===== config.mk =====
export PLATFORM = ihp-sg13g2
export DESIGN_NAME = bus_master_port
export DESIGN_NICKNAME = d
export VERILOG_FILES = /design/src/rtl/bus_master_port.sv
export SDC_FILE = /design/constraint.sdc
export NUM_CORES = 1
export LEC_CHECK = 0
export ABC_AREA = 1
export BUFFER_PORTS_ARGS = -buffer_cell sg13g2_buf_4
export CORE_MARGIN = 18
export CORE_UTILIZATION = 51
export CTS_BUF_LIST = sg13g2_buf_4 sg13g2_buf_8 sg13g2_buf_16
export DETAILED_ROUTE_END_ITERATION = 8
export MAX_ROUTING_LAYER = Metal4
export PLACE_DENSITY = 0.82
export SLEW_MARGIN = 15
export SYNTH_ARGS = -nofsm -noshare
export SYNTH_HDL_FRONTEND = slang
export SYNTH_SLANG_ARGS = --single-unit

===== constraint.sdc =====
create_clock -name clk -period 1.4 [get_ports clk]
set_input_delay 0.07 -clock clk [delete_from_list [all_inputs] [get_ports clk]]
set_output_delay 0.07 -clock clk [all_outputs]
set_load 0.05 [all_outputs]

===== src/rtl/bus_master_port.sv =====
// Requester-side bus port: requests the bus from the arbiter, runs the address
// and data phases of one burst, then releases the bus and reports status.
module bus_master_port #(
  parameter int ADDR_WIDTH = 16,
  parameter int DATA_WIDTH = 16,
  parameter int LEN_WIDTH  = 4,
  parameter int TIMEOUT    = 255
) (
  input  logic                  clk,
  input  logic                  Reset,
  input  logic                  cmd_valid,
  output logic                  cmd_ready,
  input  logic [ADDR_WIDTH-1:0] cmd_addr,
  input  logic [LEN_WIDTH-1:0]  cmd_len,
  input  logic [DATA_WIDTH-1:0] wr_data,
  output logic                  wr_data_ack,
  output logic                  BARQ,
  input  logic                  BAGD,
  output logic                  AddressValid,
  output logic [ADDR_WIDTH-1:0] BusAddr,
  input  logic                  TargetReady,
  output logic                  DataStrobe,
  output logic [DATA_WIDTH-1:0] BusData,
  output logic                  done,
  output logic [2:0]            Error
);

  localparam int            CW  = (TIMEOUT < 1) ? 1 : $clog2(TIMEOUT + 1);
  localparam logic [CW-1:0] TMO = CW'(TIMEOUT);

  localparam logic [2:0] ERR_OK   = 3'd0;
  localparam logic [2:0] ERR_GNT  = 3'd1;
  localparam logic [2:0] ERR_TGT  = 3'd2;
  localparam logic [2:0] ERR_LOST = 3'd3;

  typedef enum logic [2:0] {IDLE, REQ, ADDR, DATA, RELEASE} state_e;

  state_e                state_q, state_d;
  logic [CW-1:0]         cnt_q, cnt_d;
  logic [LEN_WIDTH-1:0]  beat_q, beat_d;
  logic [LEN_WIDTH-1:0]  len_q, len_d;
  logic [ADDR_WIDTH-1:0] addr_q, addr_d;
  logic [2:0]            err_q, err_d;
  logic                  barq_q, avalid_q, data_q, rdy_q, done_q;
  logic                  beat_fire;

  // A data beat is the same-cycle TargetReady handshake while we still hold
  // the grant; a lost grant suppresses the strobe in that very cycle.
  assign beat_fire = data_q & BAGD & TargetReady;

  always_comb begin
    state_d = state_q;
    cnt_d   = cnt_q;
    beat_d  = beat_q;
    len_d   = len_q;
    addr_d  = addr_q;
    err_d   = err_q;
    unique case (state_q)
      IDLE: begin
        if (cmd_valid && rdy_q) begin
          state_d = REQ;
          addr_d  = cmd_addr;
          len_d   = cmd_len;
          err_d   = ERR_OK;
          cnt_d   = '0;
          beat_d  = '0;
        end
      end
      REQ: begin
        if (BAGD) begin
          state_d = ADDR;
          cnt_d   = '0;
        end else if (cnt_q == TMO) begin
          state_d = RELEASE;
          err_d   = ERR_GNT;
        end else begin
          cnt_d = cnt_q + 1'b1;
        end
      end
      ADDR: begin
        if (!BAGD) begin
          state_d = RELEASE;
          err_d   = ERR_LOST;
        end else if (TargetReady) begin
          state_d = DATA;
          cnt_d   = '0;
        end else if (cnt_q == TMO) begin
          state_d = RELEASE;
          err_d   = ERR_TGT;
        end else begin
          cnt_d = cnt_q + 1'b1;
        end
      end
      DATA: begin
        if (!BAGD) begin
          state_d = RELEASE;
          err_d   = ERR_LOST;
        end else if (TargetReady) begin
          cnt_d = '0;
          // Compare before incrementing so len=all-ones never wraps the beat count.
          if (beat_q == len_q) state_d = RELEASE;
          else                 beat_d  = beat_q + 1'b1;
        end else if (cnt_q == TMO) begin
          state_d = RELEASE;
          err_d   = ERR_TGT;
        end else begin
          cnt_d = cnt_q + 1'b1;
        end
      end
      RELEASE: begin
        if (!BAGD) state_d = IDLE;
      end
      default: state_d = IDLE;
    endcase
  end

  always_ff @(posedge clk or negedge Reset) begin
    if (!Reset) begin
      state_q  <= IDLE;
      cnt_q    <= '0;
      beat_q   <= '0;
      len_q    <= '0;
      addr_q   <= '0;
      err_q    <= ERR_OK;
      barq_q   <= 1'b0;
      avalid_q <= 1'b0;
      data_q   <= 1'b0;
      rdy_q    <= 1'b1;
      done_q   <= 1'b0;
    end else begin
      state_q  <= state_d;
      cnt_q    <= cnt_d;
      beat_q   <= beat_d;
      len_q    <= len_d;
      addr_q   <= addr_d;
      err_q    <= err_d;
      barq_q   <= (state_d == REQ) || (state_d == ADDR) || (state_d == DATA);
      avalid_q <= (state_d == ADDR);
      data_q   <= (state_d == DATA);
      rdy_q    <= (state_d == IDLE);
      done_q   <= (state_d == RELEASE) && (state_q != RELEASE);
    end
  end

  assign cmd_ready    = rdy_q;
  assign BARQ         = barq_q;
  assign AddressValid = avalid_q;
  assign BusAddr      = addr_q;
  assign DataStrobe   = beat_fire;
  assign wr_data_ack  = beat_fire;
  assign BusData      = beat_fire ? wr_data : '0;
  assign done         = done_q;
  assign Error        = err_q;

endmodule


---- Yosys cells after proc, flatten, opt, wreduce, memory -nomap -nowiden ----
Cells that the tools add are included.
word-level totals
  register bits after elaboration ......... 43
  logic and storage cells ................. 77
operators by class
  $add $sub $neg .......................... 2
  equality and inequality tests ........... 20
  mux-type cells .......................... 29
  bitwise gates (word level) .............. 2
  reduce and logical (&&, ||, !) cells .... 13
operator list
  cell                 count
  $mux 3               15
  $mux 8               5
  $pmux 8 s3           1
  $mux 16              1
  $mux 4               4
  $pmux 3 s5           1
  $eq 3x2->1 const B   4
  $ne 2x2->1 const B   6
  $pmux 3 s3           1
  $add 8x1->8 const B  1
  $eq 8x8->1 const B   1
  $pmux 4 s2           1
  $eq 3x1->1 const B   2
  $eq 3x3->1 const B   2
  $logic_not 3->1      2
  $ne 3x3->1 const B   2
  $reduce_and 6->1     1
  $reduce_and 5->1     1
  $add 4x1->4 const B  1
  $eq 4x4->1           1
  $ne 3x2->1 const B   1
  $reduce_and 3->1     1
  $reduce_bool 3->1    1
  $and 1x1->1          2
  6 further kinds      8

---- Longest topological paths before layout ----
Gate-level depths: netlist (run 1).
  depth after elaboration ................. 8
  depth in mapped cells ................... 10

---- Worst setup path after synthesis (run 1) ----
No wires, ideal clock.
  path kind ............................... register -> output
  start ................................... reg data_q
  end ..................................... out BusData[10]
  arrival time ............................ 1.270 ns
  slack ................................... 0.060 ns
  stages on the path, launching flop included .. 5
  path buffers ............................ 1
  cells stage by stage .................... dfrbpq_1 -> nor2b_1 -> inv_1 -> buf_1 -> nor2b_1
between the ends
  cells in the longest elaborated chain, start to end .. 3
ends and longest elaborated chain
  item                       RTL line  text
  start, declared            44        logic barq_q, avalid_q, data_q, rdy_q, done_q;
  start signal, assigned     139       data_q <= (state_d == DATA);
  $and 1x1->1 (2 in series)  49        assign beat_fire = data_q & BAGD & TargetReady;
  named net DataStrobe       22        output logic DataStrobe,
  $mux 16                    151       assign BusData = beat_fire ? wr_data : '0;
  end, declared              23        output logic [DATA_WIDTH-1:0] BusData,
The timed path passes the listed nets, and every way through them passes these cells.

---- Worst setup path after layout (run 1) ----
  start ................................... reg state_q[2]
  end ..................................... reg addr_q[7] (netlist: BusAddr[7])
between the ends
  cells in the longest elaborated chain, start to end .. 2
ends and longest elaborated chain
  item                        RTL line  text
  start, declared             38        state_e state_q, state_d;
  start signal, assigned      131       state_q <= state_d;
  $logic_not 3->1             58        unique case (state_q)
  $reduce_and 2->1 (no line)  --
  end signal, assigned        135       addr_q <= addr_d;
  end, declared               42        logic [ADDR_WIDTH-1:0] addr_q, addr_d;
No other way between the ends.
A chain may end at the register's enable or synchronous reset.

==> flow_metrics.py, run 1 <==
metrics = {
    "outcome": {
        "status": "finished, final reports clean",
    },
    "pwr": {
        "p_per_area_nw_per_um2": 913,
        "p_total_mw": 4.74,
        "p_leak_nw": 168,
        "peakVddDrop_uv": 7810,
    },
    "clocking": {
        "clock_latency_ns": 0.22,
        "cts_resized": 0,
        "cts.sinks": 42,
        "cts_hold_buffers": 0,
        "numCtsBuffers": 9,
        "cts_buffer_depth": 2,
        "clkTransAtPathRegs_ns": 0.04,
        "htreeDepth": 3,
        "cts_root_buffer": "buf_4",
        "cts_setup_buffers": 0,
        "cts_tree": "done",
    },
    "synth": {
        "synth_area_leaders": "dfrbpq_1 (54%), mux2_1 (9.5%), nor2b_1 (5.2%)",
        "postSynthCellCount": 224,
        "synth_warnings": 1,
        "yosysMostFrequentCell": "dfrbpq_1",
        "netlist_area_um2": 3810,
        "ys_seq_area_share_pct": 53.9,
        "synth_commonest_cells": "dfrbpq_1 (42), nand2_1 (27), inv_1 (24), nor2b_1 (22), mux2_1 (20)",
        "synth_area_per_cell_um2": 17.0,
        "synth-seq-cells": 42,
        "synth.distinct_cells": 26,
        "ys.flop_type": "dfrbpq_1",
        "yosys.area.top_type_share_pct": 53.9,
        "synthesis.nets": 265,
        "yosysTopAreaCell": "dfrbpq_1",
    },
    "global_route": {
        "grt_start_max_net_pins": 9,
        "track_usage_pct": 9.54,
        "grt_pass1_vias": 1859,
        "metal3_usage_pct": 12.6,
        "grtUsagemetal4_pct": 0,
        "antenna_found_initial": 0,
        "grt_busiest_layer": "Metal2",
        "gr-total-overflow": 0,
        "grt_pass1_wl_um": 11700,
        "grt_use_metal2_pct": 15.0,
    },
    "timing": {
        "fin_tns_setup_ns": 0,
        "tightest_slew_ns": 0.315,
        "final-max-slew-violation-count": 0,
        "skew_ns": 0.00160,
        "fmax_mhz": 829,
        "setup_viol": 0,
        "maxSlewHeadroom_pct": 87.4,
        "grt_setup_unrepaired": "false",
        "drv_fanout": 0,
        "hold_viol": 0,
        "period_minus_slack_ns": 1.21,
        "finalCritPeriodShare_pct": 86.2,
    },
    "detailed_routing": {
        "drt_iter0_markers": 78,
        "ant_nets": 0,
        "vias": 1743,
        "routedWlPerCell_um": 22.3,
        "drc": 0,
        "drt-pass1-iter-count": 4,
        "vias_per_cell": 5.31,
        "drt_wl_total_um": 7300,
    },
    "cells_and_area": {
        "stdcell_area_um2": 5190,
        "syn_to_final_growth_pct": 36.2,
        "seqCellArea_um2": 2060,
        "layout-drive-gt1-share_pct": 32.3,
        "diodes": 0,
        "finalNonFillerCells": 328,
        "multi_input_area_um2": 1530,
        "fillerInstances": 301,
        "finalNetCount": 365,
    },
    "critical_path": {
        "startpoint_type": "flop",
        "critical_path_arrival_ns": 1.31,
        "required_ns": 1.50,
        "cp-end-kind": "flop",
        "critPathMaxFanout": 8,
        "path_class": "reg2reg",
    },
    "floorplan": {
        "core-area_um2": 7150,
        "start_util_pct": 53.4,
        "dieArea_um2": 15000,
        "die_h_um": 122,
        "taps": 0,
        "pin_count": 82,
        "num_rows": 22,
        "die-width_um": 122,
    },
    "placement": {
        "dpl.hpwl_um": 6190,
        "place_area_um2": 5030,
        "gp_congestion": 0.733,
        "dp.cells": 313,
        "portBuffers": 80,
    },
    "hold_path": {
        "hold_path_class": "in2reg",
    },
    "job": {
        "cap_violations": 0,
    },
}
==> flip-flops by register name, summed over array words and instances (netlist names) <==
signal / cells
AddressValid: 1
BARQ: 1
BusAddr: 16
Error: 2
beat_q: 4
cmd_ready: 1
cnt_q: 8
data_q: 1
done: 1
len_q: 4
state_q: 3
==> final cells by class <==
cell class                 count  share of cell area (%)
timing repair buffer          96                    24.6
tie                            1                   0.140
inverter                      27                    3.00
sequential                    42                    39.6
clock buffer                   9                    2.52
clock inverter                 6                   0.629
multi-input combinational    147                    29.5
==> where the power goes <==
part / switching (mW) / internal, mW / total, mW
registers: 0.174 / 2.22 / 2.39
clock network: 0.255 / 0.249 / 0.504
logic: 1.03 / 0.811 / 1.84
total: 1.46 / 3.28 / 4.74
==> metal layers <==
metal	vias up	wire length (um)	share of wire [%]
Metal1	953	-	-
Metal2	764	3340	46
Metal3	26	3830	52
Metal4	0	127	1.7
Metal5	-	0	0
==> kinds of logic after synthesis <==
logic type             Yosys count  synth area share [%]
multiplexers                    20                  9.51
flip-flops                      42                  53.9
AND/OR/NAND/NOR                 93                  21.3
other                            1                 0.190
XOR/XNOR                         8                  3.04
buffers and inverters           34                  5.76
AO/OA/AOI/OAI                   26                  6.28
==> through the flow <==
step | hold slack [ns] | worst slack, ns | util, %
after detailed placement | 0.265 | 0.200 | 70.4
after floorplan | 0.167 | 0.0596 | -
after CTS | 0.0267 | 0.189 | 72.7
after global placement | 0.264 | 0.229 | 70.4
after global routing | 0.0185 | 0.0404 | 72.7
final | 0.0407 | 0.194 | 72.7
==> placed cells by master, fill, tap and decap left out, types with 6 or more instances in the layout <==
cell type and n:
nand2_1 27, nor2b_1 22, dfrbpq_1 42, nor2_1 16, buf_1 15, o21ai_1 17
mux2_1 20, buf_4 89, inv_1 30, xnor2_1 7, a21oi_1 8, nand3_1 10
nand2_2 6
==> critical path: stages (launching register included) <==
cell	delay (ns)
dfrbpq_1	0.21
inv_1	0.07
nand2_1	0.12
nor3_2	0.28
buf_2	0.23
mux2_1	0.18
==> final timing paths <==
path                                   start     endpoint  slack (ns)  cells after the start
worst max-delay path              state_q[2]   BusAddr[7]        0.19                      5
worst max register to register    state_q[2]   BusAddr[7]        0.19                      5
worst min register to register      Error[1]     Error[1]        0.29                      2
min in group asynchronous              Reset   BusAddr[9]        0.05                      1
worst min-delay path            cmd_addr[10]  BusAddr[10]        0.04                      2
max in group asynchronous              Reset   BusAddr[1]        0.94                      3
(Power assumes the default switching activity.)
==> run 2, diff against run 1 <==
--- a/config.mk
+++ b/config.mk
@@ -5,14 +5,13 @@
 export SDC_FILE = /design/constraint.sdc
 export NUM_CORES = 1
 export LEC_CHECK = 0
-export ABC_AREA = 1
 export BUFFER_PORTS_ARGS = -buffer_cell sg13g2_buf_4
 export CORE_MARGIN = 18
 export CORE_UTILIZATION = 51
 export CTS_BUF_LIST = sg13g2_buf_4 sg13g2_buf_8 sg13g2_buf_16
 export DETAILED_ROUTE_END_ITERATION = 8
 export MAX_ROUTING_LAYER = Metal4
-export PLACE_DENSITY = 0.82
+export PLACE_DENSITY = 0.81
 export SLEW_MARGIN = 15
 export SYNTH_ARGS = -nofsm -noshare
 export SYNTH_HDL_FRONTEND = slang
==> flow_metrics.py, run 2 <==
metrics = {
    "outcome": {
        "status": "finished, final reports clean",
    },
    "detailed_routing": {
        "ant_nets": 0,
        "drc": 0,
        "drt_iter0_markers": 177,
        "routedWlPerCell_um": 24.6,
        "drt-pass1-iter-count": 4,
        "wl_metal3_um": 3850,
        "drt_wl_total_um": 8080,
        "drt-metal2-wl_um": 3960,
        "dr_wl_metal4_um": 268,
        "vias": 1910,
        "vias_per_cell": 5.82,
    },
    "synth": {
        "synth_warnings": 1,
        "synth_area_per_cell_um2": 18.1,
        "synth-compound-area-share_pct": 10.3,
        "yosysTopAreaCell": "dfrbpq_1",
        "ys.flop_type": "dfrbpq_1",
        "netlist_area_um2": 3960,
        "synth.distinct_cells": 30,
        "synth_commonest_cells": "dfrbpq_1 (42), and2_1 (23), mux2_1 (23), inv_1 (14)",
        "synth_comb_area_leader": "simple AND/OR/NAND/NOR gates",
        "yosysMostFrequentCell": "dfrbpq_1",
        "synth_area_leaders": "dfrbpq_1 (52%), mux2_1 (11%), and2_1 (5.3%)",
        "synthMuxAreaShare_pct": 10.5,
        "yosys.area_share.simple_pct": 20.4,
        "yosys.area.top_type_share_pct": 51.9,
        "synth-seq-cells": 42,
        "synthesis.nets": 260,
        "synthXorXnorAreaFrac_pct": 1.83,
        "ys_seq_area_share_pct": 51.9,
        "postSynthCellCount": 219,
    },
    "timing": {
        "hold_viol": 0,
        "finalCritPeriodShare_pct": 87.5,
        "final-max-slew-violation-count": 0,
        "fmax_mhz": 816,
        "maxSlewHeadroom_pct": 84.8,
        "grt_setup_unrepaired": "false",
        "skew_ns": 0.00493,
        "tightest_slew_ns": 0.380,
        "drv_fanout": 0,
        "whs_ns": 0.0289,
        "setup_viol": 0,
        "fin_tns_setup_ns": 0,
        "period_minus_slack_ns": 1.23,
    },
    "floorplan": {
        "die-width_um": 124,
        "start_util_pct": 51.9,
        "num_rows": 23,
        "pin_count": 82,
        "die_h_um": 124,
        "core-area_um2": 7640,
        "dieArea_um2": 15400,
        "taps": 0,
    },
    "critical_path": {
        "path_class": "reg2reg",
        "critPathMaxFanout": 7,
        "rrSetupSlack_ns": 0.17,
        "required_ns": 1.51,
        "reg2reg_to": "BARQ",
        "r2r-start": "state_q[1]",
        "cp_slowest_stage_delay_ns": 0.26,
        "ff2ff_path_depth": 6,
        "critPathLaunch": "state_q[1]",
        "crit_chain": "buf_1 > nor2b_1 > and2_1 > a221oi_1 > buf_1 > nand2_1",
        "cp_common_cell": "buf_1",
        "cpMaxStageDelayCell": "nor2b_1",
        "startpoint_type": "flop",
        "critical_path_arrival_ns": 1.33,
        "cp-end-kind": "flop",
        "endpoint": "BARQ",
    },
    "cells_and_area": {
        "layout_common_cells": "buf_4 (89), dfrbpq_1 (42), and2_1 (23), mux2_1 (23), buf_1 (22)",
        "fillerInstances": 352,
        "layout-drive-gt1-share_pct": 29.3,
        "syn_to_final_growth_pct": 36.4,
        "finalNetCount": 365,
        "final_common_cell": "buf_4",
        "diodes": 0,
        "largest_reg_flops": 16,
        "fin_util_pct": 70.8,
        "stdcell_area_um2": 5410,
    },
    "clocking": {
        "clock_latency_ns": 0.23,
        "htreeDepth": 3,
        "clkTransAtPathRegs_ns": 0.05,
        "cts_setup_buffers": 0,
        "cts_resized": 0,
        "numCtsBuffers": 9,
        "cts_buffer_depth": 2,
        "cts_root_buffer": "buf_4",
        "cts.sinks": 42,
        "cts_hold_buffers": 0,
        "cts_tree": "done",
    },
    "placement": {
        "dpl.hpwl_um": 6750,
        "place_area_um2": 5240,
        "portBuffers": 80,
        "gp_congestion": 0.748,
    },
    "hold_path": {
        "hold_path_class": "in2reg",
    },
    "global_route": {
        "grt_pass1_wl_um": 12900,
        "grt_start_max_net_pins": 9,
        "antenna_found_initial": 0,
        "grt_pass1_vias": 1947,
        "gr-total-overflow": 0,
        "track_usage_pct": 10.5,
    },
    "pwr": {
        "peakVddDrop_uv": 7280,
        "p_total_mw": 4.93,
        "p_per_area_nw_per_um2": 913,
        "p_leak_nw": 184,
    },
    "job": {
        "cap_violations": 0,
    },
}
-- run 2: changes by cell type in the layout (fill, tap and decap cells not counted), moves of 4 or more --
cell and change:
nand3_1 -4, nand2_1 -17, nor2_1 -11, inv_1 -10, buf_1 +7, a221oi_1 +7
nand2_2 -6, nand4_1 +9, o21ai_1 -6, and2_1 +22, nor2b_1 -15, a22oi_1 +6
-- run 2: area by class of cell --
class	instances	area [um^2]	area share, %
clock buffer	9	131	2.42
clock inverter	6	32.7	0.604
inverter	14	76.2	1.41
multi-input combinational	149	1710	31.6
sequential	42	2060	38.1
tie	1	7.26	0.134
timing repair buffer	107	1400	25.8
-- run 2: cells by family (layout without fill, tap and decap cells) --
group / after synthesis / count (layout)
AOI/OAI and AO/OA: 38 / 38
xor gates and xnor gates: 5 / 5
buffers and inverters: 27 / 136
DFF: 42 / 42
muxes: 23 / 23
other: 1 / 1
and+or+nand+nor: 83 / 83
-- run 2: how the worst min path moves through the flow --
stage | from | end | slack, ns | cells after the start
after CTS | cmd_addr[6] | BusAddr[6] | 0.02 | 2
after global placement | cmd_addr[15] | BusAddr[15] | 0.26 | 2
after detailed placement | cmd_addr[6] | BusAddr[6] | 0.26 | 2
after floorplan | Reset | AddressValid | 0.17 | 0
final | cmd_addr[6] | BusAddr[6] | 0.03 | 2
after global routing | Reset | beat_q[1] | 0.005 | 1
-- run 2: routing by layer --
layer	global-route usage [%]	vias to the layer above	share of wire [%]
Metal1	-	1022	-
Metal2	19.0	838	49
Metal3	12.1	50	48
Metal5	-	-	0
Metal4	0	0	3.3
-- run 2: through the flow --
step	instances	setup slack [ns]
floorplan	219	0.202
global placement	313	0.218
detailed placement	313	0.220
CTS	328	0.196
global route	328	0.0706
finish	328	0.175
-- run 2: power breakdown --
part	switching (mW)	internal, mW	total, mW
registers	0.179	2.25	2.43
clock network	0.266	0.249	0.515
logic	1.10	0.893	1.99
total	1.55	3.39	4.93
-- run 2: critical path, delay by kind of cell (launching register included) --
kind	cells	cell delay (ns)
compound gates	1	0.12
buf+inv	2	0.29
flops	1	0.25
simple gates	3	0.45
==> run 3, diff against run 2 <==
--- a/config.mk
+++ b/config.mk
@@ -12,6 +12,7 @@
 export DETAILED_ROUTE_END_ITERATION = 8
 export MAX_ROUTING_LAYER = Metal4
 export PLACE_DENSITY = 0.81
+export REMOVE_ABC_BUFFERS = 1
 export SLEW_MARGIN = 15
 export SYNTH_ARGS = -nofsm -noshare
 export SYNTH_HDL_FRONTEND = slang
==> constraint.sdc (replaced) <==
create_clock -name clk -period 1.4 [get_ports clk]
set_input_delay 0.14 -clock clk [delete_from_list [all_inputs] [get_ports clk]]
set_output_delay 0.14 -clock clk [all_outputs]
set_load 0.05 [all_outputs]
==> flow_metrics.py, run 3 (synthesis results as in run 2) <==
metrics = {
    "timing": {
        "maxSlewHeadroom_pct": 83.7,
        "drv_fanout": 0,
        "final-max-slew-violation-count": 0,
        "setup_viol": 0,
        "fmax_mhz": 799,
        "whs_ns": 0.108,
        "hold_viol": 0,
        "finalCritPeriodShare_pct": 89.4,
        "tightest_slew_ns": 0.408,
        "fin_ws_ns": 0.149,
        "grt_setup_unrepaired": "false",
        "skew_ns": 0.00415,
        "fin_tns_setup_ns": 0,
        "period_minus_slack_ns": 1.25,
    },
    "pwr": {
        "switchingPower_mw": 1.53,
        "peakVddDrop_uv": 6310,
        "p_per_area_nw_per_um2": 905,
        "internal_power_mw": 3.37,
        "seq_power_share_pct": 49.9,
        "combPwrFrac_pct": 39.8,
        "clkPwrFrac_pct": 10.3,
        "swShare_pct": 31.2,
        "p_leak_nw": 182,
    },
    "detailed_routing": {
        "dr_wl_metal4_um": 119,
        "drt_wl_total_um": 7980,
        "drc": 0,
        "drt-pass1-iter-count": 5,
        "ant_nets": 0,
        "routedWlPerCell_um": 24.4,
        "vias": 1886,
        "wl_metal3_um": 3330,
        "drt-metal2-wl_um": 4530,
        "drt_iter0_markers": 123,
        "top_layer": "Metal4",
        "vias_per_cell": 5.77,
    },
    "cells_and_area": {
        "finalNetCount": 364,
        "syn_to_final_growth_pct": 36.6,
        "largest_reg_flops": 16,
        "finalNonFillerCells": 327,
        "layout_common_cells": "buf_4 (89), dfrbpq_1 (42), and2_1 (23), mux2_1 (23), buf_1 (21)",
        "fillerInstances": 354,
        "final_common_cell": "buf_4",
        "layout-drive-gt1-share_pct": 29.4,
        "fin_util_pct": 70.9,
        "diodes": 0,
    },
    "critical_path": {
        "startpoint_type": "flop",
        "cp-end-kind": "flop",
        "critical_path_arrival_ns": 1.35,
        "ff2ff_path_depth": 4,
        "required_ns": 1.50,
        "reg2reg_to": "AddressValid",
        "critPathMaxFanout": 7,
        "rrSetupSlack_ns": 0.15,
        "r2r-start": "cnt_q[4]",
        "path_class": "reg2reg",
    },
    "clocking": {
        "cts_root_buffer": "buf_4",
        "cts_resized": 0,
        "clkTransAtPathRegs_ns": 0.04,
        "htreeDepth": 3,
        "cts_hold_buffers": 0,
        "clock_latency_ns": 0.22,
        "cts_tree": "done",
        "cts_buffer_depth": 2,
        "cts_setup_buffers": 0,
        "cts.sinks": 42,
        "numCtsBuffers": 9,
    },
    "global_route": {
        "antenna_found_initial": 0,
        "grt_pass1_vias": 1921,
        "grt_pass1_wl_um": 12800,
        "track_usage_pct": 10.2,
        "grt_start_max_net_pins": 9,
        "gr-total-overflow": 0,
    },
    "floorplan": {
        "die_h_um": 124,
        "pin_count": 82,
        "core-area_um2": 7640,
        "start_util_pct": 51.9,
        "taps": 0,
        "num_rows": 23,
        "dieArea_um2": 15400,
        "die-width_um": 124,
    },
    "placement": {
        "portBuffers": 80,
        "dp.cells": 312,
        "dpl.hpwl_um": 6620,
        "gp_congestion": 0.761,
        "place_ws_ns": 0.169,
    },
    "outcome": {
        "status": "finished, final reports clean",
    },
    "job": {
        "cap_violations": 0,
    },
    "hold_path": {
        "hold_path_class": "in2reg",
        "worst_hold_path.endpoint": "BusAddr[13]",
        "hold_path_startpoint": "cmd_addr[13]",
        "hold_depth": 2,
    },
}
==> run 3: power groups by stage <==
stage,Sequential [mW],Clock (mW),Combinational [mW]
after floorplan,2.90,0,0.763
after global placement,2.45,0,1.94
after detailed placement,2.47,0,1.96
after CTS,2.45,0.523,1.97
after global routing,2.49,0.566,2.08
final,2.45,0.504,1.95
==> run 3: routing by layer <==
metal / global-route usage [%] / vias up
Metal1: - / 1024
Metal2: 20.1 / 838
Metal3: 10.5 / 24
Metal4: 0 / 0
Metal5: - / -
==> run 3: worst max-delay path by stage <==
stage / startpoint / endpoint / slack (ns) / depth (start not counted)
4_1_cts: cnt_q[4] / AddressValid / 0.16 / 4
5_1_grt: cnt_q[4] / state_q[1] / 0.03 / 5
6_report: cnt_q[4] / AddressValid / 0.15 / 4
2_1_floorplan: state_q[1] / BusAddr[0] / -0.12 / 2
3_5_place_dp: cnt_q[4] / AddressValid / 0.17 / 4
3_3_place_gp: cnt_q[3] / AddressValid / 0.24 / 4
==> run 3: critical path: stages (launching register included) <==
cell and delay [ns]:
dfrbpq_1 0.25, and4_2 0.22, nand3_1 0.18, a221oi_1 0.28, and4_1 0.20
==> run 3: layout make-up <==
cell class                      instances  area [um^2]  area share [%]
Sequential cell                        42         2060            38.0
Multi-Input combinational cell        149         1710            31.5
Timing Repair Buffer                  106         1400            25.9
Clock buffer                            9          131            2.41
Inverter                               14         76.2            1.41
Clock inverter                          6         32.7           0.603
Tie cell                                1         7.26           0.134
==> run 3: metrics by stage <==
| step | power (mW) | cell area (um^2) |
|---|---|---|
| 2_1_floorplan | 3.66 | 3850 |
| 3_3_place_gp | 4.40 | 5250 |
| 3_5_place_dp | 4.43 | 5250 |
| 4_1_cts | 4.94 | 5410 |
| 5_1_grt | 5.13 | 5410 |
| 6_report | 4.90 | 5410 |
